<file path="src/rtl/inverse_factorial_pkg.sv">
// inverse_factorial_pkg
// Shared constants and the FSM state type for the inverse-factorial engine.
// The state encoding matches the forward factorial engine so one controller
// can drive either unit with identical sequencing.
package inverse_factorial_pkg;

    // Largest n whose factorial fits in 32 bits (12! = 479001600).
    localparam int MAX_N  = 12;

    localparam int VAL_W  = 32;
    localparam int N_W    = 4;
    // A 32-bit running factorial times a 4-bit multiplier needs 36 bits, so
    // the compare against the operand never sees a truncated product.
    localparam int PROD_W = 36;

    typedef enum logic [1:0] {
        IDLE = 2'b00,
        OP   = 2'b01,
        DONE = 2'b10
    } state_t;

endpackage

</file>
<file path="src/rtl/inverse_factorial.sv">
// inverse_factorial
// Finds the largest n (1..12) with n! <= value and reports whether n! equals
// value exactly. Iterative: one multiply and one compare per cycle.
//
// Ports:
//   clk    in   1   rising-edge clock
//   rst_n  in   1   asynchronous active-low reset
//   start  in   1   request, sampled only while ready=1
//   value  in  32   unsigned operand, latched on the accepted start
//   ready  out  1   high while idle
//   tick   out  1   one-cycle pulse when n_out/exact are fresh
//   n_out  out  4   result n (0 when value was 0), held until next result
//   exact  out  1   1 when n_out! == latched value, held with n_out
module inverse_factorial
    import inverse_factorial_pkg::*;
(
    input  logic             clk,
    input  logic             rst_n,
    input  logic             start,
    input  logic [VAL_W-1:0] value,
    output logic             ready,
    output logic             tick,
    output logic [N_W-1:0]   n_out,
    output logic             exact
);

    state_t state;
    state_t state_next;

    logic [VAL_W-1:0]  value_q;
    logic [VAL_W-1:0]  value_next;
    logic [VAL_W-1:0]  fact;
    logic [VAL_W-1:0]  fact_next;
    logic [N_W-1:0]    k;
    logic [N_W-1:0]    k_next;
    logic [N_W-1:0]    k_inc;
    logic [N_W-1:0]    n_next;
    logic              exact_next;
    logic [PROD_W-1:0] prod;
    logic              overshoot;

    // State register
    always_ff @(posedge clk or negedge rst_n) begin
        if (!rst_n) begin
            state <= IDLE;
        end else begin
            state <= state_next;
        end
    end

    // Next-state and datapath update. fact always holds k! while in OP.
    always_comb begin
        state_next = state;
        value_next = value_q;
        fact_next  = fact;
        k_next     = k;
        n_next     = n_out;
        exact_next = exact;

        k_inc     = k + N_W'(1);
        prod      = PROD_W'(fact) * PROD_W'(k_inc);
        // The k==MAX_N term is redundant (13 * 12! already exceeds any
        // 32-bit value) but pins the loop bound independently of the compare.
        overshoot = (prod > {{(PROD_W-VAL_W){1'b0}}, value_q}) ||
                    (k >= N_W'(MAX_N));

        case (state)
            IDLE: begin
                if (start) begin
                    if (value != '0) begin
                        value_next = value;
                        fact_next  = VAL_W'(1);
                        k_next     = N_W'(1);
                        state_next = OP;
                    end else begin
                        // 0! is not reported; zero short-circuits to n=0.
                        n_next     = '0;
                        exact_next = 1'b0;
                        state_next = DONE;
                    end
                end
            end
            OP: begin
                if (overshoot) begin
                    n_next     = k;
                    exact_next = (fact == value_q);
                    state_next = DONE;
                end else begin
                    fact_next = prod[VAL_W-1:0];
                    k_next    = k_inc;
                end
            end
            DONE: begin
                state_next = IDLE;
            end
            default: begin
                state_next = IDLE;
            end
        endcase
    end

    // Datapath and result registers
    always_ff @(posedge clk or negedge rst_n) begin
        if (!rst_n) begin
            value_q <= '0;
            fact    <= VAL_W'(1);
            k       <= N_W'(1);
            n_out   <= '0;
            exact   <= 1'b0;
        end else begin
            value_q <= value_next;
            fact    <= fact_next;
            k       <= k_next;
            n_out   <= n_next;
            exact   <= exact_next;
        end
    end

    // Output decode
    assign ready = (state == IDLE);
    assign tick  = (state == DONE);

endmodule

</file>
<file path="config.mk">
export PLATFORM = asap7
export DESIGN_NAME = inverse_factorial
export DESIGN_NICKNAME = d
export VERILOG_FILES = /design/src/rtl/inverse_factorial_pkg.sv /design/src/rtl/inverse_factorial.sv
export SDC_FILE = /design/constraint.sdc
export NUM_CORES = 1
export LEC_CHECK = 0
export BUFFER_PORTS_ARGS = -buffer_cell BUFx4_ASAP7_75t_R
export CAP_MARGIN = 20
export CORE_MARGIN = 1.2
export CORE_UTILIZATION = 57
export CORNER = TC
export DETAILED_ROUTE_END_ITERATION = 10
export GPL_TIMING_DRIVEN = 0
export PLACE_DENSITY = 0.76
export SKIP_LAST_GASP = 1
export SYNTH_ARGS = -nofsm -noshare
export SYNTH_HDL_FRONTEND = slang
export SYNTH_SLANG_ARGS = --single-unit
</file>
<file path="constraint.sdc">
# times in ps, capacitances in fF
create_clock -name clk -period 1880 [get_ports clk]
set_input_delay 282 -clock clk [delete_from_list [all_inputs] [get_ports clk]]
set_output_delay 282 -clock clk [all_outputs]
set_load 2 [all_outputs]
</file>
[Word level (Yosys, flattened, before mapping)]
Cells that the tools add are included.
Word-level totals
  input bits: 35
  word-level logic and storage cells: 46
  flip-flop bits (word level): 75
  output and inout bits: 7
Operators by class
  $add $sub $neg: 1
  multiply operators: 1
  order comparisons: 2
  reduce and logical (&&, ||, !) cells: 8
  muxes and demuxes: 20
  eq/ne operators: 8
Operators by type and width (count)
  $mux W32: 3
  $pmux W32 S2: 1
  $gt A36 B32 Y1: 1
  $mul A32 B4 Y36: 1
  $eq A32 B32 Y1: 1
  $reduce_bool A32 Y1: 1
  $mux W4: 6
  $pmux W4 S2: 2
  $ne A2 B2 Y1 const B: 4
  $reduce_and A4 Y1: 2
  $mux W2: 3
  $add A4 B1 Y4 const B: 1
  $ge A4 B4 Y1 const B: 1
  $pmux W2 S2: 1
  $mux W1: 3
  $reduce_and A3 Y1: 1
  $eq A2 B1 Y1 const B: 1
  $eq A2 B2 Y1 const B: 1
  $logic_not A2 Y1: 1
  $ne A2 B1 Y1 const B: 1
  $pmux W1 S2: 1
  $reduce_and A2 Y1: 1
  $reduce_bool A2 Y1: 1
  $logic_or A1 B1 Y1: 1

[Depth between registers and ports, before layout]
Gate-level depths: netlist of run 1.
  depth after elaboration: 6
  depth in mapped cells: 26
  mapped depth without buffers: 21

[Least setup slack after synthesis of run 1]
Ideal clock, no wire load.
  path type: flip-flop to flip-flop
  start: register k[0]
  end: register fact[5]
  setup time: 28.4 ps
  period minus slack after synthesis: 990.0 ps
  slack: 890.0 ps
  stages on the path, launching flop included: 25
  data arrival time: 961.6 ps
  buffers on the path: 6
  required time: 1851.6 ps
  cells stage by stage: DFFASRHQNx1 > BUFx2 > BUFx2 > XNOR2x2 > BUFx2 > BUFx2 > NOR2x1 > FAx1 > INVx1 > FAx1 > XOR2x2 > AND4x1 > AND4x1 > AOI221x1 > AND2x2 > OA211x2 > XNOR2x1 > OA211x2 > AND4x1 > OA211x2 > OR4x1 > BUFx6f > BUFx2 > AO21x1 > OAI21x1
On the way
  longest elaborated chain between the ends: 6
  elaborated cells between the ends (all ways): 9
  classes of those cells: add/sub: 1; mul: 1; order compare: 2; eq/ne: 1; mux: 2; reduce/logical: 2
Ends and longest elaborated chain
  start: declaration: RTL line inverse_factorial.sv:34  | logic [N_W-1:0] k;
  start signal: assignment: RTL line inverse_factorial.sv:113  | k <= k_next;
  $add A4 B1 Y4: RTL line inverse_factorial.sv:60  | k_inc = k + N_W'(1);
  $mul A32 B4 Y36: RTL line inverse_factorial.sv:61  | prod = PROD_W'(fact) * PROD_W'(k_inc);
  $gt A36 B32 Y1: RTL line inverse_factorial.sv:64  | overshoot = (prod > {{(PROD_W-VAL_W){1'b0}}, value_q}) ||
  $logic_or A1 B1 Y1: RTL line inverse_factorial.sv:64
  $ne A2 B2 Y1 (no line)
  $reduce_and A4 Y1 (no line)
  end signal: assignment: RTL line inverse_factorial.sv:112  | fact <= fact_next;
  end: declaration: RTL line inverse_factorial.sv:32  | logic [VAL_W-1:0] fact;
Several ways; a longest one is shown, not always the timed one. The select of a mux whose other input is x is not followed.
A chain may end at the register's enable or synchronous reset.

[Worst setup path in the final report of run 1]
  start: register k[0]
  end: register fact[17]
Same word-level chain as after synthesis.

==> results.tsv, run 1 <==
metric	value	unit
detailedRoute.firstIterationViolations	303	
antenna_violating_nets_post_route	0	
power.clock.fraction	9.7	%
synthTopCellsByCount	INVx1, NOR2x1, AND2x2, AO21x1, DFFASRHQNx1	
grt_start_max_net_pins	76	
post_route_cells_drive_above_1_share	36.5	%
initial_core_util	58.1	%
gr-usage-all-layers	13.3	%
fin_worst_skew	4.70	ps
yosys_warnings	1	
critical_path_required	1930	ps
cp.arrival	1209	ps
final_period_minus_worst_setup_slack	1159	ps
clock_tree.buffer_depth	2	
detail_route.wirelength	3.98	mm
drt_first_pass_iters	4	
synth_largest_area_cell	DFFASRHQNx1	
place.detailed.hpwl	3.26	mm
n_antenna_cell	0	
synth.cell_area	154	um^2
clk_transition_reported_paths	27	ps
power.density_cell_area	1940	nW/um^2
root_buffer_master	BUFx4	
clock-sinks	75	
finalPower	0.324	mW
cts_tree	built	
post_cts_sizing_count	0	
nets	1470	
final.period_utilization	61.6	%
number_of_unique_standard_cell_types_used_by_synthesis	45	
slew_viol_final	0	
peak_supply_drop	1.20	mV
ioPinCount	42	
pwr-share-seq	24.6	%
switchingPower	0.160	mW
yosysTopAreaCellShare	18.5	%
vias_per_cell	8.20	
critical_path_peak_fanout	10	
drcViolationCount	0	
max_slew_headroom	25.8	%
layout-area-overhead-vs-synth	8.16	%
sw_share	49.6	%
avgSynthCellArea	0.123	um^2
worst_hold_class	reg2reg	
core	265	um^2
grt_overflow	0	
power.static_leakage	152	nW
worst_skew_pair.late_latency	67	ps
die_height	18.8	um
rsz0062_at_grt	false	
yosys_register_bits	75	
avgRoutedWirePerCell	2.65	um
netlist_instances	1251	
yosys.cell_count.top_type	INVx1	
post_cts_hold_fix_bufs	0	
ys_async_sr_fraction	100	%
finish.utilization	62.8	%
status	finished, final reports clean	
holdPathStages	1	
cap_violations	0	
synth_seq_area_share	18.5	%
dp.cells	1486	
placementRows	60	
p_comb_share	65.7	%
cts_htree_levels	3	
ys_flop_type	DFFASRHQNx1	
cts_made_buffers	9	
endpoint_kind_of_the_worst_setup_timing_path	register	
grt_first_pass_wirelength	6.03	mm
timing.reg2reg.worst_path_depth	23	
finalWeightedCongestion	0.659	
first_global_vias	10895	
flop_to_flop_setup_slack	721	ps
worstSetupStartpointType	register	
final-hold-violation-count	0	
timing.fmax	0.863	GHz
numPortBuffers	41	
vias	12316	
crit_type	reg2reg	
max_slew.worst_pin.slew	237	ps
postCtsSetupRepairBufs	0	
stdcell_count	1502	
synth_top_cells_by_area	DFFASRHQNx1, FAx1, XNOR2x2	
finalSetupTns	0	ps
intPower	0.163	mW
die_area	355	um^2
setup_violations	0	
die_w	18.8	um
## layer usage
metal  track usage, %  up-vias  routed length (um)
M2               30.7     6939                1320
M3               29.1      952                2090
M4               2.46       67                 511
M5               1.88        0                  60
M1                  -     4358                   -
M7                  0        -                   0
M6                  0        0                   0
## final cells by class
class                      count  area (um^2)
buffer                        72         5.80
clock buffer                  11         1.20
clock inverter                 5        0.437
fill                        1519         98.6
inverter                     122         5.35
multi-input combinational    981          114
sequential                    75         28.4
tap                          120         3.50
tie                           75         3.28
timing repair buffer          41         4.18
## cell families (layout without fill, tap and decap cells)
| kind of cell | after synthesis | in the layout | share of synthesized area [%] |
|---|---|---|---|
| other | 1 | 75 | 0.0284 |
| AOI/OAI and AO/OA | 299 | 299 | 23.0 |
| and+or+nand+nor | 477 | 477 | 28.8 |
| buffers and inverters | 194 | 251 | 7.25 |
| adders and majority gates | 88 | 88 | 10.3 |
| DFF | 75 | 75 | 18.5 |
| xor gates and xnor gates | 117 | 117 | 12.2 |
## power groups by stage
stage          sequential, mW  combinational [mW]  clock [mW]
2_1_floorplan          0.0749               0.174           0
3_3_place_gp           0.0799               0.207           0
3_5_place_dp           0.0800               0.209           0
4_1_cts                0.0788               0.209      0.0313
5_1_grt                0.0801               0.219      0.0327
6_report               0.0795               0.213      0.0315
## metrics by stage
step                area (um^2)  setup slack [ps]  hold WS [ps]
floorplan                   157               890          54.9
global placement            165               753          56.5
detailed placement          165               747          56.8
CTS                         166               738          55.9
global route                166               689          57.5
finish                      166               721          55.4
## registers in the layout, summed over array words and instances, names as in the netlist
register / cells
state: 2
n_out: 4
fact: 32
value_q: 32
k: 4
exact: 1
## final timing paths
| kind | end | from |
|---|---|---|
| worst max register to register | fact[17]$_DFFE_PN0P_ | k[0]$_DFFE_PN1P_ |
| worst min register to register | exact$_DFFE_PN0P_ | exact$_DFFE_PN0P_ |
| max in group asynchronous | fact[0]$_DFFE_PN1P_ | rst_n |
| worst min-delay path | exact$_DFFE_PN0P_ | exact$_DFFE_PN0P_ |
| worst max-delay path | fact[17]$_DFFE_PN0P_ | k[0]$_DFFE_PN1P_ |
| min in group asynchronous | fact[31]$_DFFE_PN0P_ | rst_n |
## worst max-delay path: stages (launching register included)
cell	delay [ps]
DFFASRHQNx1	76
BUFx2	44
BUFx2	44
XNOR2x2	52
BUFx2	44
BUFx2	53
NOR2x1	25
FAx1	46
INVx1	21
FAx1	123
XOR2x2	72
AND4x1	52
AND4x1	42
AOI221x1	38
NAND2x1	52
AND3x1	37
OA31x2	30
AND4x1	34
AND4x1	35
AND5x1	50
NOR2x1	44
NAND2x2	48
BUFx4f	36
AO21x2	22
## cells in the final DEF (no fill, tap or decap), types with 33 or more instances in the layout
cell,count
NOR2x1,109
AO21x1,89
DFFASRHQNx1,75
INVx1,121
AND2x2,100
TIEHIx1,75
NAND2x1,57
OR2x2,33
FAx1,58
XOR2x2,51
BUFx4,50
OAI21x1,39
BUFx2,61
OR4x1,37
AND3x1,65
XNOR2x2,64
No activity file was read; power rests on OpenSTA's default activity.
==> run 2, diff against run 1 <==
clock period = 1085 ps   (was 1880 ps; I/O delays follow)
==> run 2 against run 1 <==
Compared with the run above: worst hold slack about the same; sequential power grew 74%; combinational power increased by 76%; sequential cell count did not move; sequential share of layout area decreased by 0.30 points.
==> results.tsv, run 2 (synthesis results as in run 1) <==
metric	value	unit
critical_path_required	1132	ps
max_slew.worst_pin.slew	249	ps
avgRoutedWirePerCell	2.62	um
gr-usage-all-layers	13.4	%
final.period_utilization	97.6	%
crit_type	reg2reg	
die_w	18.8	um
final-hold-violation-count	0	
status	finished, final reports clean	
fin_area	169	um^2
power.density_cell_area	3350	nW/um^2
clk_transition_reported_paths	28	ps
initial_core_util	58.1	%
final_period_minus_worst_setup_slack	1059	ps
cap_violations	0	
clock_tree.buffer_depth	2	
finalSetupTns	0	ps
placementRows	60	
crit_slowest_cell	FAx1	
layout-area-overhead-vs-synth	10.1	%
finalWeightedCongestion	0.659	
cts_tree	built	
drt_first_pass_iters	5	
peak_supply_drop	2.25	mV
antenna_violating_nets_post_route	0	
place.detailed.hpwl	3.26	mm
critical_path.most_common_cell	BUFx2	
post_route_cells_drive_above_1_share	38.0	%
cp.arrival	1106	ps
critical_path_peak_fanout	10	
grt_first_pass_wirelength	6.05	mm
clock-sinks	75	
timing.fmax	0.944	GHz
grt_start_max_net_pins	76	
worst_hold_class	reg2reg	
drcViolationCount	0	
vias	12570	
numPortBuffers	41	
root_buffer_master	BUFx4	
max_slew_headroom	22.2	%
worstSetupStartpointType	register	
most-common-layout-cells	INVx1, NOR2x1, AND2x2	
mostFrequentLayoutCell	INVx1	
post_cts_hold_fix_bufs	0	
post_detailed_placement_cell_area	165	um^2
largestRegisters	fact: 32 flops, value_q: 32 flops	
vias_per_cell	8.19	
first_global_vias	10972	
delay_of_the_slowest_cell_on_the_worst_path	83	ps
nets	1502	
endpoint_kind_of_the_worst_setup_timing_path	register	
n_antenna_cell	0	
die_area	355	um^2
die_height	18.8	um
ioPinCount	42	
cts_htree_levels	3	
worst_skew_pair.late_latency	67	ps
setup_violations	0	
cts_made_buffers	9	
power.static_leakage	158	nW
detailedRoute.firstIterationViolations	279	
grt_overflow	0	
slew_viol_final	0	
core	265	um^2
fillcell_total	1512	
fin_worst_skew	5.23	ps
detail_route.wirelength	4.02	mm
run 2: changes by cell type in the layout (fill, tap and decap cells not counted):
cell / previous run / this run
BUFx2: 61 / 60
BUFx3: 5 / 37
BUFx6f: 6 / 7
NOR2x1: 109 / 108
NOR2x2: 0 / 1
run 2: critical path, delay by kind of cell, from the launching register on:
kind,cells,cell delay (ps)
simple gates,5,172
fa+ha+maj,2,124
xor+xnor,3,142
compound gates,7,184
buf+inv,9,322
flops,1,76
run 2: final cells by class:
cell class | instances | area [um^2] | share of cell area [%]
plain buffers | 72 | 5.82 | 3.43
clock buffers | 11 | 1.20 | 0.706
flip-flops and latches | 75 | 28.4 | 16.8
well taps | 120 | 3.50 | 2.07
repair buffers | 73 | 7.04 | 4.16
inverters | 122 | 5.35 | 3.16
tie cells | 75 | 3.28 | 1.94
multi-input cells | 981 | 114 | 67.5
clock inverters | 5 | 0.437 | 0.258
run 2: repair_timing:
| action | in CTS | in global routing |
|---|---|---|
| setup buffers | 15 | 17 |
| hold endpoints to repair | 0 | 0 |
| gates resized for setup | 0 | 2 |
| pin swaps | 7 | 8 |
| setup endpoints to repair | 42 | 41 |
run 2: stage by stage:
stage               cells  setup WS (ps)  power (mW)  hold slack (ps)  utilization (%)
floorplan            1325           95.0       0.431             54.9                -
detailed placement   1486          -48.5       0.500             56.8             62.2
global route         1534         -0.415       0.582             57.5             63.9
global placement     1486          -41.9       0.496             56.5             62.2
CTS                  1517           5.77       0.554             55.9             63.3
finish               1534           26.0       0.568             55.4             63.9
run 2: worst paths after layout:
kind	start	endpoint	slack (ps)	cells past startpoint
max in group asynchronous	rst_n	fact[0]$_DFFE_PN1P_	869	1
hold / removal	exact$_DFFE_PN0P_	exact$_DFFE_PN0P_	55	1
hold reg to reg	exact$_DFFE_PN0P_	exact$_DFFE_PN0P_	55	1
setup / recovery	k[0]$_DFFE_PN1P_	fact[19]$_DFFE_PN0P_	26	26
setup reg to reg	k[0]$_DFFE_PN1P_	fact[19]$_DFFE_PN0P_	26	26
min in group asynchronous	rst_n	fact[31]$_DFFE_PN0P_	108	1
run 2: layer usage:
metal  vias to the layer above  track usage [%]  routed length (um)
M2                        7005             30.6                1300
M7                           -                0                   0
M1                        4422                -                   -
M5                           2             1.88                  65
M4                          88             2.58                 541
M6                           0                0                   0
M3                        1053             29.3                2110
run 2: power breakdown:
part	total (mW)	leakage [nW]	internal, mW	switching, mW
combinational	0.375	144	0.165	0.210
clock	0.0546	1.96	0.0220	0.0325
sequential	0.138	11.8	0.101	0.0367
==> run 3, diff against run 2 <==
PLACE_DENSITY = 0.72   (was 0.76)
==> run 3 against run 2 <==
Compared with the run above: sequential cell count stayed put; combinational power hardly changed; power is 0.10% lower; worst hold slack better by 0.075 ps; global-route usage is 0.15 points higher; clock-buffer cell count is 1 lower; clock power is 3% higher; critical path type unchanged.
==> results.tsv, run 3 (synthesis results as in run 1) <==
metric	value	unit
status	finished, final reports clean	
finalWeightedCongestion	0.635	
clk_transition_reported_paths	29	ps
cts_tree	built	
placementRows	60	
worst_skew_pair.late_latency	69	ps
ioPinCount	42	
buf_inv_on_cp	9	
worst_hold_class	reg2reg	
cp.arrival	1103	ps
core	265	um^2
final-hold-violation-count	0	
first_global_vias	11126	
drcViolationCount	0	
worst_path_dominant_cell_family	buffers and inverters	
die_w	18.8	um
die_area	355	um^2
endpoint_kind_of_the_worst_setup_timing_path	register	
fin_area	169	um^2
detail_route.wirelength	4.06	mm
nets	1500	
mostFrequentLayoutCell	INVx1	
crit_type	reg2reg	
vias	12390	
critical_path_required	1135	ps
rsz0062_at_grt	false	
finalSetupTns	0	ps
post_detailed_placement_cell_area	165	um^2
power.density_cell_area	3350	nW/um^2
cap_violations	0	
slew_viol_final	0	
critical_path_peak_fanout	10	
final_period_minus_worst_setup_slack	1053	ps
grt_first_pass_wirelength	6.09	mm
timing.fmax	0.949	GHz
clock-sinks	75	
post_cts_hold_fix_bufs	0	
place.detailed.hpwl	3.30	mm
grt_start_max_net_pins	76	
cts_made_buffers	9	
root_buffer_master	BUFx4	
fin_worst_skew	5.75	ps
worstSetupStartpointType	register	
most-common-layout-cells	INVx1, NOR2x1, AND2x2	
grt_overflow	0	
detailedRoute.firstIterationViolations	289	
avgRoutedWirePerCell	2.65	um
finalPower	0.567	mW
cts_htree_levels	3	
setup_violations	0	
final.period_utilization	97.1	%
post_route_cells_drive_above_1_share	37.9	%
peak_supply_drop	2.22	mV
finish.utilization	63.8	%
layout-area-overhead-vs-synth	9.95	%
initial_core_util	58.1	%
max_slew_headroom	25.2	%
power.static_leakage	158	nW
largestRegisters	fact: 32 flops, value_q: 32 flops	
delay_of_the_slowest_cell_on_the_worst_path	70	ps
clock_tree.buffer_depth	2	
n_antenna_cell	0	
vias_per_cell	8.09	
die_height	18.8	um
max_slew.worst_pin.slew	239	ps
numPortBuffers	41	
crit_slowest_cell	DFFASRHQNx1	
antenna_violating_nets_post_route	0	
drt_first_pass_iters	4	
gr-usage-all-layers	13.5	%
-- run 3: cell count changes in the layout (fill, tap and decap cells not counted) --
cell,delta
INVx6,+2
BUFx6f,-1
BUFx2,-1
BUFx10,-1
INVx3,-1
BUFx3,-1
BUFx8,+1
-- run 3: timing repair --
action	4_1_cts	5_1_grt
setup endpoints to repair	42	41
setup buffers	15	15
gates resized for setup	0	2
pin swaps	8	9
-- run 3: per-layer routing --
metal	vias to the layer above	wire (um)	track usage, %
M1	4416	-	-
M2	6917	1330	30.9
M3	988	2120	29.5
M4	64	529	2.43
M5	5	82	2.46
M6	0	0	0
M7	-	0	0
-- run 3: cell type report --
type                            count  area, um^2
Fill cell                        1622        95.9
Sequential cell                    75        28.4
Buffer                             72        5.82
Tie cell                           75        3.28
Timing Repair Buffer               71        6.81
Clock inverter                      6       0.598
Multi-Input combinational cell    981         114
Clock buffer                       10        1.09
Inverter                          122        5.35
Tap cell                          120        3.50
-- run 3: path summary, 6_finish.rpt --
| path | start | end | slack, ps | cells past startpoint |
|---|---|---|---|---|
| setup / recovery | k[0]$_DFFE_PN1P_ | fact[20]$_DFFE_PN0P_ | 32 | 26 |
| hold / removal | exact$_DFFE_PN0P_ | exact$_DFFE_PN0P_ | 56 | 1 |
| setup reg to reg | k[0]$_DFFE_PN1P_ | fact[20]$_DFFE_PN0P_ | 32 | 26 |
| hold reg to reg | exact$_DFFE_PN0P_ | exact$_DFFE_PN0P_ | 56 | 1 |
| max in group asynchronous | rst_n | fact[0]$_DFFE_PN1P_ | 846 | 1 |
| min in group asynchronous | rst_n | fact[31]$_DFFE_PN0P_ | 107 | 1 |
-- run 3: per-stage QoR --
stage | hold WS (ps) | cells | worst slack [ps]
after CTS | 55.8 | 1517 | 2.51
after global placement | 56.6 | 1486 | -43.8
after floorplan | 54.9 | 1325 | 95.0
after global routing | 57.3 | 1532 | 6.92
final | 55.5 | 1532 | 31.8
after detailed placement | 56.8 | 1486 | -52.9
-- run 3: where the power goes --
group	internal (mW)	total [mW]	switching, mW
Clock	0.0214	0.0563	0.0349
Combinational	0.164	0.373	0.209
Sequential	0.101	0.138	0.0366
Total	0.286	0.567	0.280
